===== src/rtl/mem_arbiter_if.sv =====
// Requester handshakes, responses and memory strobes around mem_arbiter.
// The slave modport is the arbiter's view; master is the requesters/memory side.
interface mem_arbiter_if;
  logic        if_req_valid;
  logic        if_req_ready;
  logic [31:0] if_req_addr;
  logic        if_rsp_valid;
  logic [31:0] if_rsp_data;
  logic        if_rsp_error;

  logic        ls_req_valid;
  logic        ls_req_ready;
  logic        ls_req_write;
  logic [31:0] ls_req_addr;
  logic [31:0] ls_req_wdata;
  logic        ls_rsp_valid;
  logic [31:0] ls_rsp_data;
  logic        ls_rsp_error;

  logic        mem_read_enable;
  logic [31:0] mem_read_address;
  logic [31:0] mem_read_value;
  logic        mem_write_enable;
  logic [31:0] mem_write_address;
  logic [31:0] mem_write_value;

  logic        busy;

  modport slave (
    input  if_req_valid, if_req_addr,
    input  ls_req_valid, ls_req_write, ls_req_addr, ls_req_wdata,
    input  mem_read_value,
    output if_req_ready, if_rsp_valid, if_rsp_data, if_rsp_error,
    output ls_req_ready, ls_rsp_valid, ls_rsp_data, ls_rsp_error,
    output mem_read_enable, mem_read_address,
    output mem_write_enable, mem_write_address, mem_write_value,
    output busy
  );

  modport master (
    output if_req_valid, if_req_addr,
    output ls_req_valid, ls_req_write, ls_req_addr, ls_req_wdata,
    output mem_read_value,
    input  if_req_ready, if_rsp_valid, if_rsp_data, if_rsp_error,
    input  ls_req_ready, ls_rsp_valid, ls_rsp_data, ls_rsp_error,
    input  mem_read_enable, mem_read_address,
    input  mem_write_enable, mem_write_address, mem_write_value,
    input  busy
  );
endinterface


===== src/rtl/mem_arbiter.sv =====
// Two-port (fetch / load-store) arbiter for a single-port word memory with
// registered read/write strobes, one transaction in flight, starvation guard for IF.
module mem_arbiter #(
  parameter int MEMORY_SIZE  = 1024,
  parameter int STARVE_LIMIT = 4
) (
  input logic          clock,
  input logic          reset_n,
  mem_arbiter_if.slave bus
);

  typedef enum logic [1:0] {IDLE, ISSUE, WAIT, RESP} state_e;

  localparam logic [3:0]  LIMIT     = 4'(STARVE_LIMIT);
  localparam logic [31:0] MEM_WORDS = 32'(MEMORY_SIZE);

  state_e      state_q;
  logic        owner_ls_q;
  logic        write_q;
  logic [3:0]  starve_q, starve_d;

  logic        mem_re_q, mem_we_q;
  logic [31:0] mem_raddr_q, mem_waddr_q, mem_wdata_q;

  logic        if_rsp_valid_q, if_rsp_error_q;
  logic [31:0] if_rsp_data_q;
  logic        ls_rsp_valid_q, ls_rsp_error_q;
  logic [31:0] ls_rsp_data_q;

  logic        if_ready, ls_ready, if_accept, ls_accept, req_write, req_err;
  logic [31:0] req_addr;

  // NOTE: every signal written here gets a default first, so no latch is inferred.
  always_comb begin
    if_ready = 1'b0;
    ls_ready = 1'b0;
    if (reset_n && state_q == IDLE) begin
      if (starve_q == LIMIT) begin
        if_ready = 1'b1;
        ls_ready = !bus.if_req_valid;
      end else begin
        ls_ready = 1'b1;
        if_ready = !bus.ls_req_valid;
      end
    end
    if_accept = if_ready & bus.if_req_valid;
    ls_accept = ls_ready & bus.ls_req_valid;
    req_addr  = ls_accept ? bus.ls_req_addr : bus.if_req_addr;
    req_write = ls_accept & bus.ls_req_write;
    req_err   = (req_addr >= MEM_WORDS);

    starve_d = starve_q;
    if (if_accept)
      starve_d = '0;
    else if (ls_accept && bus.if_req_valid && starve_q != LIMIT)
      starve_d = starve_q + 4'd1;
  end

  // NOTE: sequential state uses non-blocking assignments so every register
  // samples the pre-edge values and updates together.
  always_ff @(posedge clock or negedge reset_n) begin
    if (!reset_n) begin
      state_q        <= IDLE;
      owner_ls_q     <= 1'b0;
      write_q        <= 1'b0;
      starve_q       <= '0;
      mem_re_q       <= 1'b0;
      mem_we_q       <= 1'b0;
      mem_raddr_q    <= '0;
      mem_waddr_q    <= '0;
      mem_wdata_q    <= '0;
      if_rsp_valid_q <= 1'b0;
      if_rsp_error_q <= 1'b0;
      if_rsp_data_q  <= '0;
      ls_rsp_valid_q <= 1'b0;
      ls_rsp_error_q <= 1'b0;
      ls_rsp_data_q  <= '0;
    end else begin
      // Strobes last exactly one cycle; addresses, data and response fields hold.
      mem_re_q       <= 1'b0;
      mem_we_q       <= 1'b0;
      if_rsp_valid_q <= 1'b0;
      ls_rsp_valid_q <= 1'b0;
      starve_q       <= starve_d;

      case (state_q)
        IDLE: begin
          if (if_accept || ls_accept) begin
            owner_ls_q <= ls_accept;
            write_q    <= req_write;
            if (req_err) begin
              state_q <= RESP;
              if (ls_accept) begin
                ls_rsp_valid_q <= 1'b1;
                ls_rsp_data_q  <= '0;
                ls_rsp_error_q <= 1'b1;
              end else begin
                if_rsp_valid_q <= 1'b1;
                if_rsp_data_q  <= '0;
                if_rsp_error_q <= 1'b1;
              end
            end else begin
              state_q <= ISSUE;
              if (req_write) begin
                mem_we_q    <= 1'b1;
                mem_waddr_q <= req_addr;
                mem_wdata_q <= bus.ls_req_wdata;
              end else begin
                mem_re_q    <= 1'b1;
                mem_raddr_q <= req_addr;
              end
            end
          end
        end
        ISSUE: begin
          if (write_q) begin
            // Only the LS port can store, so the ack always goes there.
            state_q        <= RESP;
            ls_rsp_valid_q <= 1'b1;
            ls_rsp_data_q  <= '0;
            ls_rsp_error_q <= 1'b0;
          end else begin
            state_q <= WAIT;
          end
        end
        WAIT: begin
          state_q <= RESP;
          if (owner_ls_q) begin
            ls_rsp_valid_q <= 1'b1;
            ls_rsp_data_q  <= bus.mem_read_value;
            ls_rsp_error_q <= 1'b0;
          end else begin
            if_rsp_valid_q <= 1'b1;
            if_rsp_data_q  <= bus.mem_read_value;
            if_rsp_error_q <= 1'b0;
          end
        end
        RESP: state_q <= IDLE;
        default: state_q <= IDLE;
      endcase
    end
  end

  assign bus.if_req_ready      = if_ready;
  assign bus.ls_req_ready      = ls_ready;
  assign bus.if_rsp_valid      = if_rsp_valid_q;
  assign bus.if_rsp_data       = if_rsp_data_q;
  assign bus.if_rsp_error      = if_rsp_error_q;
  assign bus.ls_rsp_valid      = ls_rsp_valid_q;
  assign bus.ls_rsp_data       = ls_rsp_data_q;
  assign bus.ls_rsp_error      = ls_rsp_error_q;
  assign bus.mem_read_enable   = mem_re_q;
  assign bus.mem_read_address  = mem_raddr_q;
  assign bus.mem_write_enable  = mem_we_q;
  assign bus.mem_write_address = mem_waddr_q;
  assign bus.mem_write_value   = mem_wdata_q;
  assign bus.busy              = (state_q != IDLE);

endmodule


===== src/flat_wrapper.sv =====
// flat-port wrapper written by rule: the top's interface ports become plain ports
module mem_arbiter_flat 
#(
  parameter int MEMORY_SIZE  = 1024,
  parameter int STARVE_LIMIT = 4
)
  (clock, reset_n, bus_if_req_valid, bus_if_req_addr, bus_ls_req_valid, bus_ls_req_write, bus_ls_req_addr, bus_ls_req_wdata, bus_mem_read_value, bus_if_req_ready, bus_if_rsp_valid, bus_if_rsp_data, bus_if_rsp_error, bus_ls_req_ready, bus_ls_rsp_valid, bus_ls_rsp_data, bus_ls_rsp_error, bus_mem_read_enable, bus_mem_read_address, bus_mem_write_enable, bus_mem_write_address, bus_mem_write_value, bus_busy);
  mem_arbiter_if bus_i ();
  input logic clock;
  input logic reset_n;
  input wire logic [$bits(bus_i.if_req_valid)-1:0] bus_if_req_valid;
  input wire logic [$bits(bus_i.if_req_addr)-1:0] bus_if_req_addr;
  input wire logic [$bits(bus_i.ls_req_valid)-1:0] bus_ls_req_valid;
  input wire logic [$bits(bus_i.ls_req_write)-1:0] bus_ls_req_write;
  input wire logic [$bits(bus_i.ls_req_addr)-1:0] bus_ls_req_addr;
  input wire logic [$bits(bus_i.ls_req_wdata)-1:0] bus_ls_req_wdata;
  input wire logic [$bits(bus_i.mem_read_value)-1:0] bus_mem_read_value;
  output wire logic [$bits(bus_i.if_req_ready)-1:0] bus_if_req_ready;
  output wire logic [$bits(bus_i.if_rsp_valid)-1:0] bus_if_rsp_valid;
  output wire logic [$bits(bus_i.if_rsp_data)-1:0] bus_if_rsp_data;
  output wire logic [$bits(bus_i.if_rsp_error)-1:0] bus_if_rsp_error;
  output wire logic [$bits(bus_i.ls_req_ready)-1:0] bus_ls_req_ready;
  output wire logic [$bits(bus_i.ls_rsp_valid)-1:0] bus_ls_rsp_valid;
  output wire logic [$bits(bus_i.ls_rsp_data)-1:0] bus_ls_rsp_data;
  output wire logic [$bits(bus_i.ls_rsp_error)-1:0] bus_ls_rsp_error;
  output wire logic [$bits(bus_i.mem_read_enable)-1:0] bus_mem_read_enable;
  output wire logic [$bits(bus_i.mem_read_address)-1:0] bus_mem_read_address;
  output wire logic [$bits(bus_i.mem_write_enable)-1:0] bus_mem_write_enable;
  output wire logic [$bits(bus_i.mem_write_address)-1:0] bus_mem_write_address;
  output wire logic [$bits(bus_i.mem_write_value)-1:0] bus_mem_write_value;
  output wire logic [$bits(bus_i.busy)-1:0] bus_busy;
  assign bus_i.if_req_valid = bus_if_req_valid;
  assign bus_i.if_req_addr = bus_if_req_addr;
  assign bus_i.ls_req_valid = bus_ls_req_valid;
  assign bus_i.ls_req_write = bus_ls_req_write;
  assign bus_i.ls_req_addr = bus_ls_req_addr;
  assign bus_i.ls_req_wdata = bus_ls_req_wdata;
  assign bus_i.mem_read_value = bus_mem_read_value;
  assign bus_if_req_ready = bus_i.if_req_ready;
  assign bus_if_rsp_valid = bus_i.if_rsp_valid;
  assign bus_if_rsp_data = bus_i.if_rsp_data;
  assign bus_if_rsp_error = bus_i.if_rsp_error;
  assign bus_ls_req_ready = bus_i.ls_req_ready;
  assign bus_ls_rsp_valid = bus_i.ls_rsp_valid;
  assign bus_ls_rsp_data = bus_i.ls_rsp_data;
  assign bus_ls_rsp_error = bus_i.ls_rsp_error;
  assign bus_mem_read_enable = bus_i.mem_read_enable;
  assign bus_mem_read_address = bus_i.mem_read_address;
  assign bus_mem_write_enable = bus_i.mem_write_enable;
  assign bus_mem_write_address = bus_i.mem_write_address;
  assign bus_mem_write_value = bus_i.mem_write_value;
  assign bus_busy = bus_i.busy;
  mem_arbiter #(.MEMORY_SIZE(MEMORY_SIZE), .STARVE_LIMIT(STARVE_LIMIT)) u_core (.clock(clock), .reset_n(reset_n), .bus(bus_i));
endmodule

===== config.mk =====
export PLATFORM = ihp-sg13g2
export DESIGN_NAME = mem_arbiter_flat
export DESIGN_NICKNAME = d
export VERILOG_FILES = /design/src/rtl/mem_arbiter_if.sv /design/src/rtl/mem_arbiter.sv /design/src/flat_wrapper.sv
export SDC_FILE = /design/constraint.sdc
export NUM_CORES = 1
export LEC_CHECK = 0
export BUFFER_PORTS_ARGS = -buffer_cell sg13g2_buf_4
export CAP_MARGIN = 5
export CORE_UTILIZATION = 50
export CTS_CLUSTER_SIZE = 6
export DETAILED_ROUTE_END_ITERATION = 8
export PLACE_DENSITY = 0.82
export SETUP_SLACK_MARGIN = 0.15
export SYNTH_ARGS = -nofsm -noshare
export SYNTH_HDL_FRONTEND = slang
export SYNTH_SLANG_ARGS = --single-unit

===== constraint.sdc =====
create_clock -name clock -period 2.7 [get_ports clock]
set_clock_uncertainty 0.2 [all_clocks]
set_input_delay 0.405 -clock clock [delete_from_list [all_inputs] [get_ports clock]]
set_output_delay 0.405 -clock clock [all_outputs]
set_load 0.01 [all_outputs]

==> impl_results.md, run 1 <==
- Total track usage: 11.0%
- Most frequent CP cell: buf_1
- Antenna Cells: 0
- Synthesized area per cell: 22.7 µm²
- Startpoint Class: primary input
- R2r worst-path depth: 9
- GP Congestion: 0.621
- Row Count: 42
- Final #Nets: 1099
- Largest net degree at the start of global routing: 17
- CP arrival: 2.19 ns
- Leakage power: slightly above 0.6 µW
- Worst min-delay path category: in -> reg
- WL/cell: 32.4 µm
- Yosys warnings: 1
- Hold_buf cts: 4
- Mapped Cells: roughly 570
- Max cap viols: 0
- CP peak stage delay: 0.36 ns
- Fin crit period: 2.15 ns
- CORE AREA: 25400 µm²
- Mapped Area: 12900 µm²
- Synth Net Count: 700
- CP required: ~2.7 ns
- Drt drc: 0
- Most frequent cells in the layout: 301 x buf_4, 174 x dfrbpq_1, 83 x and2_1, 68 x nand2_1, 68 x buf_1
- Worst setup EP type: register
- XOR/XNOR share of the synthesized area: 0%
- Initial Utilization: 50.7%
- Die area: 38200 µm²
- Crit-path max FO: 8
- Setup TNS: 0 ns
- Power per Cell Area: 444 nW/µm²
- Fin. max-slew vios: 0
- Share of layout cells above drive strength 1: between 30 and 40%
- Worst-skew pair later-pin latency: 0.37 ns
- TritonCTS clock tree: done
- Compound-Gate Fraction of Synth Area: around 7.4%
- GRT overflow: 0
- Status: finished with violations
- Post-Layout Inst Area: 19100 µm²
- Pins over their fanout limit: 1
- Die Width: 195 µm
- FF+latch count, synth: between 150 and 200
- Seq/Total Area, Yosys: 66.3%
- Vias in the first global route: 6001
- R2R Setup Slk: around 0.64 ns
- CTS buffer count: approximately 50
- IO Pins: 302
- Metal3 wire length: 12.5 mm
- Slew @ Worst Pin: 0.336 ns
- Clk root buf: buf_8
- H-tree depth: 5
- Total number of vias: 5558
- Clock sink count: between 150 and 200
- Post-Route WL: 31.7 mm
- Crit path from: bus_if_req_valid
- Commonest non-fill, non-tap cell in the layout: buf_4
- Multiplexer area fraction after synthesis: around 8.7%
- Worst rel slew slack: 86.6%
- Crit path cell chain: dlygate4sd3_1 > buf_4 > nand3_1 > and2_1 > buf_1 > a22oi_1 > and2_1 > buf_1 > buf_1 > a21oi_1
- Wl on Metal2: 18.3 mm
- Worst-case vdd ir drop: 5.18 mV
- Area grow syn2layout: 48.6%
- Metal4 WL: approximately 840 µm
- Crit-path slowest cell: dlygate4sd3_1
- # Post-CTS Setup Buffers: 0
- Max Freq: 0.466 GHz
- Hold path cells: 3
- # Taps: 0
- Die H: 195 µm
- Hold Path End: u_core.bus.if_rsp_data[2]$_DFFE_PN0P_
- First-pass GRT wire length: 47.5 mm
- Detailed placer's ending HPWL: about 25 mm
- R2r endpoint: u_core.bus.if_rsp_data[12]$_DFFE_PN0P_
- Avg Vias per Cell: 5.68
- Main flop type after synthesis: dfrbpq_1
- Final hold vios: 0
- Final setup viols: 0
- FILL cells: 911
- Hold path start: bus_mem_read_value[2]
- Critical R2R Launch: u_core.starve_q[2]$_DFFE_PN0P_
- Starting DRT DRC Count: 329
- Simple-Gate Fraction of Synth Area: between 10% and 20%
- Detailed Routing Iterations Pass 1: 4
- Failing checks: fanout limit
- Largest family of logic cells by synthesized area: simple AND/OR/NAND/NOR gates
- Final period utilization: just under 80%
- Initial antenna violation count: 0
- Routed Antenna Nets: 0
- Buffers added on ports: 301
- Hold slack final: 0.0173 ns
- Worst Path Class, Setup: in -> reg
- Clock buffer depth: 3
- RSZ-0062 raised after global routing: false
- Cts repair resizes: 0
- Netlist cell types: 27
- Clk slew on worst S/H paths: 0.03 ns
- Area after DPL: 17200 µm²
## state kept, by name (all words and copies together) (netlist names), 2 cells and up
name	count
u_core.bus.if_rsp_data	32
u_core.bus.mem_write_value	32
u_core.bus.mem_read_address	32
u_core.bus.ls_rsp_data	32
u_core.bus.mem_write_address	32
u_core.starve_q	4
u_core.state_q	2
## stage by stage
stage               util [%]  setup slack, ns  power (µW)  cells
CTS                     74.4            0.658        8510    964
detailed placement      67.9            0.480        5890    897
floorplan                  -             1.01        5030    567
finish                  75.3            0.552        8490    978
global placement        67.9            0.558        5820    897
global route            75.3            0.438        8790    978
## critical path: cells and delay by family
family / cells / cell delay [ns]
buffers and inverters: 5 / 1.04
AND/OR/NAND/NOR: 3 / 0.49
AO/OA/AOI/OAI: 2 / 0.26
## Yosys cell counts (2+ instances only)
library cell,number,area (µm²)
or4_1,2,29.0
dfrbpq_1,174,8520
buf_1,17,123
nand4_1,2,21.8
nand2_1,68,494
and2_1,83,753
and3_1,2,25.4
nor4_2,5,109
a21o_1,35,445
buf_4,7,102
buf_2,8,72.6
nor2_2,2,21.8
a21oi_1,42,381
nor3_1,2,18.1
nand2b_1,10,90.7
nand3_1,5,45.4
nor2b_1,4,36.3
buf_8,6,142
mux2_1,62,1120
nor2_1,3,21.8
a22oi_1,5,54.2
nor4_1,4,43.5
inv_1,8,43.5
o21ai_1,8,72.6
## power by group
group | total (µW) | internal (µW) | switching [µW]
Sequential | 4360 | 4140 | 217
Clock | 2600 | 1770 | 827
Combinational | 1530 | 838 | 696
## cell type report
cell class | instances | area, µm² | share of cell area [%]
clock buffers | 49 | 1500 | 7.87
multi-input cells | 346 | 3810 | 19.9
inverters | 8 | 43.5 | 0.228
repair buffers | 387 | 5160 | 27.0
flip-flops and latches | 174 | 8520 | 44.6
clock inverters | 14 | 76.2 | 0.399
## kinds of logic after synthesis
group / Yosys count
muxes: 62
and+or+nand+nor: 194
DFF: 174
buffers and inverters: 47
AOI/OAI and AO/OA: 90
## how the worst max path moves through the flow
stage,endpoint,slack [ns]
5_1_grt,u_core.bus.mem_write_value[16]$_DFFE_PN0P_,0.44
6_report,u_core.bus.if_rsp_data[12]$_DFFE_PN0P_,0.55
4_1_cts,u_core.bus.if_rsp_data[12]$_DFFE_PN0P_,0.66
3_3_place_gp,u_core.bus.ls_rsp_data[8]$_DFFE_PN0P_,0.56
2_1_floorplan,u_core.bus.mem_read_address[3]$_DFFE_PN0P_,1.01
3_5_place_dp,u_core.bus.ls_rsp_data[8]$_DFFE_PN0P_,0.48
## routing by layer
layer,GRT usage [%],vias up,part of all wire (%)
Metal5,0,-,0
Metal4,0.545,0,2.7
Metal3,15.3,105,40
Metal2,30.1,2585,58
Metal1,-,2868,-
(Power assumes the default switching activity.)
==> run 2: changes to the inputs <==
--- a/config.mk
+++ b/config.mk
@@ -7,10 +7,10 @@
 export LEC_CHECK = 0
 export BUFFER_PORTS_ARGS = -buffer_cell sg13g2_buf_4
 export CAP_MARGIN = 5
-export CORE_UTILIZATION = 50
+export CORE_UTILIZATION = 49
 export CTS_CLUSTER_SIZE = 6
 export DETAILED_ROUTE_END_ITERATION = 8
-export PLACE_DENSITY = 0.82
+export PLACE_DENSITY = 0.8
 export SETUP_SLACK_MARGIN = 0.15
 export SYNTH_ARGS = -nofsm -noshare
 export SYNTH_HDL_FRONTEND = slang
==> constraint.sdc (replaced) <==
create_clock -name clock -period 2.2 [get_ports clock]
set_clock_uncertainty 0.2 [all_clocks]
set_input_delay 0.33 -clock clock [delete_from_list [all_inputs] [get_ports clock]]
set_output_delay 0.33 -clock clock [all_outputs]
set_load 0.01 [all_outputs]
==> run 2 against run 1 <==
  * The run still ends with fanout limit unresolved
  * Via count rose by 9.0%
  * Die area up 1.7%
  * Non-clock buffer count increased by 66
  * Cell count increased by 6.7%
  * Final area is 5.4% higher
  * Register-to-register slack lost 0.29 ns
  * Critical path depth is the same
  * Critical path type unchanged
  * Largest cell class unchanged
==> impl_results.md, run 2 (synthesized netlist as in run 1, its figures left out) <==
- Crit path max-delay family: buffers and inverters
- FILL cells: 872 (-4.3%)
- Critical R2R Launch: u_core.starve_q[2]$_DFFE_PN0P_
- Crit path from: bus_ls_req_valid
- Crit-path slowest cell: dlygate4sd3_1
- Worst-skew pair later-pin latency: 0.37 ns (about the same)
- RSZ-0062 raised after global routing: false
- Final period utilization: 85.4%
- Antenna Cells: 0 (unchanged)
- Initial antenna violation count: 0 (unchanged)
- Row Count: 42 (unchanged)
- Final setup viols: 0 (unchanged)
- Fin. max-slew vios: 0 (unchanged)
- Commonest non-fill, non-tap cell in the layout: buf_4
- Clock buffer depth: 3 (unchanged)
- Die area: 38800 µm² (+1.7%)
- Max cap viols: 0 (unchanged)
- First-pass GRT wire length: 52.1 mm (+9.7%)
- Failing checks: fanout limit
- Share of layout cells above drive strength 1: 35.0% (-1.6 points)
- Die Width: 197 µm (+0.83%)
- Worst Path Class, Setup: in -> reg
- Initial Utilization: 50.2% (-0.45 points)
- Starting DRT DRC Count: 344 (+4.6%)
- Area grow syn2layout: 56.6%
- # Taps: 0 (unchanged)
- Final #Nets: 1165 (+6.0%)
- Status: finished with violations
- Hold slack final: 0.0205 ns (+0.00324 ns)
- Detailed Routing Iterations Pass 1: 5 (+1)
- Max Freq: roughly 0.53 GHz
- Worst setup EP type: register
- Crit-path max FO: 8 (unchanged)
- CP arrival: 1.93 ns (-0.26 ns)
- Layout Utilization: 78.7% (+3.3 points)
- Final hold vios: 0 (unchanged)
- Leakage power: 0.578 µW (-4.8%)
- Slew @ Worst Pin: 0.272 ns (-0.0649 ns)
- Post-Route WL: 35.4 mm (+12%)
- Drt drc: 0 (unchanged)
- Avg Vias per Cell: 5.80 (+2.1%)
- Hold path start: bus_ls_req_addr[27]
- Largest net degree at the start of global routing: 17 (unchanged)
- Total track usage: 12.1% (+1.0 points)
- Place WS: 0.0854 ns (-0.394 ns)
- CP required: 2.25 ns (-0.49 ns)
- Most frequent cells in the layout: 301 x buf_4, 174 x dfrbpq_1, 83 x and2_1, 77 x dlygate4sd3_1
- GP Congestion: 0.625 (+0.77%)
- R2R Setup Slk: 0.35 ns (-0.29 ns)
- Area after DPL: 17300 µm² (+0.33%)
- Setup TNS: 0 ns (unchanged)
- Post-Layout Inst Area: 20100 µm² (+5.4%)
- WL/cell: 33.9 µm (+4.6%)
- Clock sink count: 174 (unchanged)
- Final worst slack: 0.321 ns (-0.231 ns)
- Die H: 197 µm (+0.83%)
- Fin crit period: approximately 1.9 ns
- IO Pins: 302 (unchanged)
- Buffers added on ports: 301 (unchanged)
- TritonCTS clock tree: done
- CP peak stage delay: 0.36 ns (about the same)
- Total buffers and inverters traversed by the critical path: 6 (+1)
- Power per Cell Area: 525 nW/µm² (+18%)
- Routed Antenna Nets: 0 (unchanged)
- Worst rel slew slack: 89.2% (+2.6 points)
- Pins over their fanout limit: 1 (unchanged)
- CTS buffer count: 49 (unchanged)
- Clk root buf: buf_8
- Worst min-delay path category: in -> reg
- CORE AREA: 25600 µm² (+0.90%)
- Clk slew on worst S/H paths: 0.03 ns (about the same)
- GRT overflow: 0 (unchanged)
- Vias in the first global route: 6389 (+6.5%)
- Worst-case vdd ir drop: 12.0 mV (+130%)
- Total number of vias: 6059 (+9.0%)
- Detailed placer's ending HPWL: 26.0 mm (+3.0%)
- Crit path cell chain: dlygate4sd3_1 > buf_4 > and3_1 > and2_1 > buf_2 > nand3_1 > buf_1 > buf_2 > buf_1 > mux2_1
- Startpoint Class: primary input
- H-tree depth: 5 (unchanged)
-- run 2: cell count changes in the layout (fill, tap and decap cells not counted) --
cell,delta
dlygate4sd3_1,+59
buf_2,+7
-- run 2: final timing paths --
path / cells after the start / endpoint
max in group asynchronous: 6 / u_core.bus.if_rsp_data[15]$_DFFE_PN0P_
setup reg to reg: 9 / u_core.bus.mem_write_address[0]$_DFFE_PN0P_
min in group asynchronous: 2 / u_core.bus.if_rsp_data[8]$_DFFE_PN0P_
setup / recovery: 10 / u_core.bus.mem_write_value[26]$_DFFE_PN0P_
hold reg to reg: 1 / u_core.bus.mem_write_address[27]$_DFFE_PN0P_
hold / removal: 3 / u_core.bus.mem_write_enable$_DFF_PN0_
-- run 2: what timing repair did --
item                                    in CTS  in global routing
hold endpoints to repair                   109                  0
setup buffers                                0                  0
endpoints found under the setup margin       0                 13
hold buffers                                77                  0
resized for setup                            0                  4
-- run 2: routing by layer --
metal | up-vias | routed length [µm] | GRT usage (%)
Metal5 | - | 2 | 0
Metal2 | 2903 | 20200 | 33.1
Metal4 | 2 | 1160 | 0.549
Metal1 | 2993 | - | -
Metal3 | 161 | 14100 | 16.6
-- run 2: power breakdown --
| part | internal, µW | switching [µW] |
|---|---|---|
| clock | 2180 | 1050 |
| sequential | 5080 | 267 |
| combinational | 1090 | 906 |
| total | 8350 | 2220 |
-- run 2: tightest hold or removal path, cell delays in order --
cell,delay [ns]
buf_4,0.07
nor4_2,0.06
and3_1,0.09
-- run 2: cell type report --
| type | instances | area, µm² | area share, % |
|---|---|---|---|
| inverters | 8 | 43.5 | 0.216 |
| flip-flops and latches | 174 | 8520 | 42.3 |
| clock inverters | 14 | 76.2 | 0.378 |
| clock buffers | 49 | 1500 | 7.47 |
| repair buffers | 453 | 6180 | 30.7 |
| multi-input cells | 346 | 3810 | 18.9 |
-- run 2: stage by stage --
step	power, µW	instances
after floorplan	6180	567
after global placement	7140	903
after detailed placement	7260	904
after CTS	10600	1044
after global routing	10900	1044
final	10600	1044
==> run 3: changes to the inputs <==
--- a/config.mk
+++ b/config.mk
@@ -10,6 +10,7 @@
 export CORE_UTILIZATION = 49
 export CTS_CLUSTER_SIZE = 6
 export DETAILED_ROUTE_END_ITERATION = 8
+export MAX_ROUTING_LAYER = Metal4
 export PLACE_DENSITY = 0.8
 export SETUP_SLACK_MARGIN = 0.15
 export SYNTH_ARGS = -nofsm -noshare
==> run 3 against run 2 <==
  * The flow still finishes with violations (fanout limit)
  * First-iteration DRC count increased by 1.2%
  * Cell count unchanged
  * Global-route usage rose by 4.7 points
  * Critical path depth did not move
  * Count of clock-buffer cells in the layout is the same
  * Maximum frequency shrank 0.49%
  * Hold slack got worse by 0.0036 ns
  * Non-clock buffer count unchanged
  * Via count decreased by 0.33%
  * Final area stayed put
  * Largest cell class unchanged
  * Total power about the same
  * Critical path type unchanged
  * Routed wire length about the same
==> impl_results.md, run 3 (synthesized netlist as in run 1, its figures left out) <==
- Clock buffer depth: 3 (unchanged)
- Hold Path End: u_core.bus.mem_write_enable$_DFF_PN0_
- Hold path cells: 3 (unchanged)
- Setup TNS: 0 ns (unchanged)
- Post-Route WL: 35.4 mm (about the same)
- Worst Path Class, Setup: in -> reg
- Leakage power: 0.578 µW (unchanged)
- Initial Utilization: 50.2% (unchanged)
- Worst setup EP type: register
- Total number of vias: 6039 (-0.33%)
- Die Width: 197 µm (unchanged)
- Worst min-delay path category: in -> reg
- Final period utilization: 85.8% (+0.42 points)
- Starting DRT DRC Count: 348 (+1.2%)
- Buffers added on ports: 301 (unchanged)
- Largest net degree at the start of global routing: 17 (unchanged)
- Routed Antenna Nets: 0 (unchanged)
- Status: finished with violations
- Row Count: 42 (unchanged)
- Commonest non-fill, non-tap cell in the layout: buf_4
- Failing checks: fanout limit
- Power per Cell Area: 525 nW/µm² (about the same)
- R2r worst-path depth: 8 (-1)
- Cell total after placement: 904 (unchanged)
- Crit path max-delay family: buffers and inverters
- Clk slew on worst S/H paths: 0.03 ns (about the same)
- CP required: 2.25 ns (about the same)
- Pins over their fanout limit: 1 (unchanged)
- H-tree depth: 5 (unchanged)
- GP Congestion: 0.789 (+26%)
- WL/cell: 33.9 µm (about the same)
- CORE AREA: 25600 µm² (unchanged)
- Share of layout cells above drive strength 1: 35.0% (unchanged)
- RSZ-0062 raised after global routing: false
- Antenna Cells: 0 (unchanged)
- Initial antenna violation count: 0 (unchanged)
- Detailed Routing Iterations Pass 1: 4 (-1)
- Critical R2R Launch: u_core.starve_q[2]$_DFFE_PN0P_
- Detailed placer's ending HPWL: 26.0 mm (unchanged)
- Vias in the first global route: 6426 (+0.58%)
- CTS buffer count: 49 (unchanged)
- Most frequent cells in the layout: 301 x buf_4, 174 x dfrbpq_1, 83 x and2_1, 77 x dlygate4sd3_1
- Final #Nets: 1165 (unchanged)
- R2r endpoint: u_core.bus.mem_write_value[17]$_DFFE_PN0P_
- Crit-path slowest cell: dlygate4sd3_1
- Hold path start: bus_ls_req_addr[27]
- Max cap viols: 0 (unchanged)
- First-pass GRT wire length: 52.2 mm (+0.22%)
- TritonCTS clock tree: done
- Worst rel slew slack: 89.3% (+0.12 points)
- Worst-skew pair later-pin latency: 0.37 ns (about the same)
- Die area: 38800 µm² (unchanged)
- Crit path from: bus_ls_req_valid
- Startpoint Class: primary input
- GRT overflow: 0 (unchanged)
- Post-Layout Cell Count: 1044 (unchanged)
- # Post-CTS Setup Buffers: 0 (unchanged)
- Final setup viols: 0 (unchanged)
- Max Freq: 0.530 GHz (-0.49%)
- Clk root buf: buf_8
- Area grow syn2layout: 56.6% (unchanged)
- Total buffers and inverters traversed by the critical path: 6 (unchanged)
- Fin crit period: 1.89 ns (+0.00921 ns)
- Avg Vias per Cell: 5.78 (-0.33%)
- Clock sink count: 174 (unchanged)
- Total track usage: 16.7% (+4.7 points)
- CP peak stage delay: 0.36 ns (about the same)
- Final hold vios: 0 (unchanged)
- Crit-path max FO: 8 (unchanged)
- Worst-case vdd ir drop: 12.0 mV (about the same)
- CP arrival: 1.94 ns (about the same)
- Crit path cell chain: dlygate4sd3_1 > buf_4 > and3_1 > and2_1 > buf_2 > nand3_1 > buf_1 > buf_2 > buf_1 > mux2_1
- Die H: 197 µm (unchanged)
- IO Pins: 302 (unchanged)
- R2R Setup Slk: 0.33 ns (-0.02 ns)
- # Taps: 0 (unchanged)
- Slew @ Worst Pin: 0.269 ns (-0.00310 ns)
- Fin. max-slew vios: 0 (unchanged)
- Drt drc: 0 (unchanged)
[run 3: cell counts in the layout (fill, tap and decap cells not counted)]
Identical to the previous run, type by type.
[run 3: report_power, final]
part	total, µW	switching (µW)	internal [µW]
Clock	3230	1050	2180
Combinational	2000	908	1090
Sequential	5350	265	5080
[run 3: what timing repair did]
action | 4_1_cts | 5_1_grt
setup endpoints to repair | 0 | 18
gates resized for setup | 0 | 4
hold buffers | 77 | 0
hold endpoints to repair | 109 | 0
[run 3: worst max path at each step]
stage                                                              end  slack, ns  depth (start not counted)
after floorplan             u_core.bus.mem_read_address[3]$_DFFE_PN0P_       0.59                          8
after global placement    u_core.bus.mem_write_address[23]$_DFFE_PN0P_       0.21                          9
after detailed placement        u_core.bus.ls_rsp_data[10]$_DFFE_PN0P_       0.09                          9
after CTS                 u_core.bus.mem_write_address[28]$_DFFE_PN0P_       0.20                         10
after global routing       u_core.bus.mem_write_address[0]$_DFFE_PN0P_       0.19                          9
final                      u_core.bus.mem_write_address[0]$_DFFE_PN0P_       0.31                         10
[run 3: layout make-up]
class	instances	area, µm²
fillers	872	5460
clock inverters	14	76.2
repair buffers	453	6180
flip-flops and latches	174	8520
multi-input cells	346	3810
clock buffers	49	1500
inverters	8	43.5
[run 3: routing by layer]
| layer | vias to the layer above | track usage, % | wire (µm) |
|---|---|---|---|
| Metal5 | - | - | 0 |
| Metal2 | 2903 | 32.9 | 19900 |
| Metal1 | 2986 | - | - |
| Metal3 | 150 | 16.6 | 14100 |
| Metal4 | 0 | 0.674 | 1390 |
[run 3: worst min-delay path: cells and delay by family]
| family | cells | cell delay [ns] |
|---|---|---|
| and+or+nand+nor | 2 | 0.15 |
| buffers and inverters | 1 | 0.07 |
[run 3: metrics by stage]
step	cell area [µm²]	power (µW)	worst slack, ns	utilization [%]	hold WS [ns]
after floorplan	12900	6180	0.588	-	0.0810
after global placement	17300	7140	0.211	67.5	0.0662
after detailed placement	17300	7260	0.0854	67.5	0.0685
after CTS	20100	10600	0.203	78.6	0.0165
after global routing	20100	10900	0.187	78.7	0.0197
final	20100	10600	0.312	78.7	0.0169
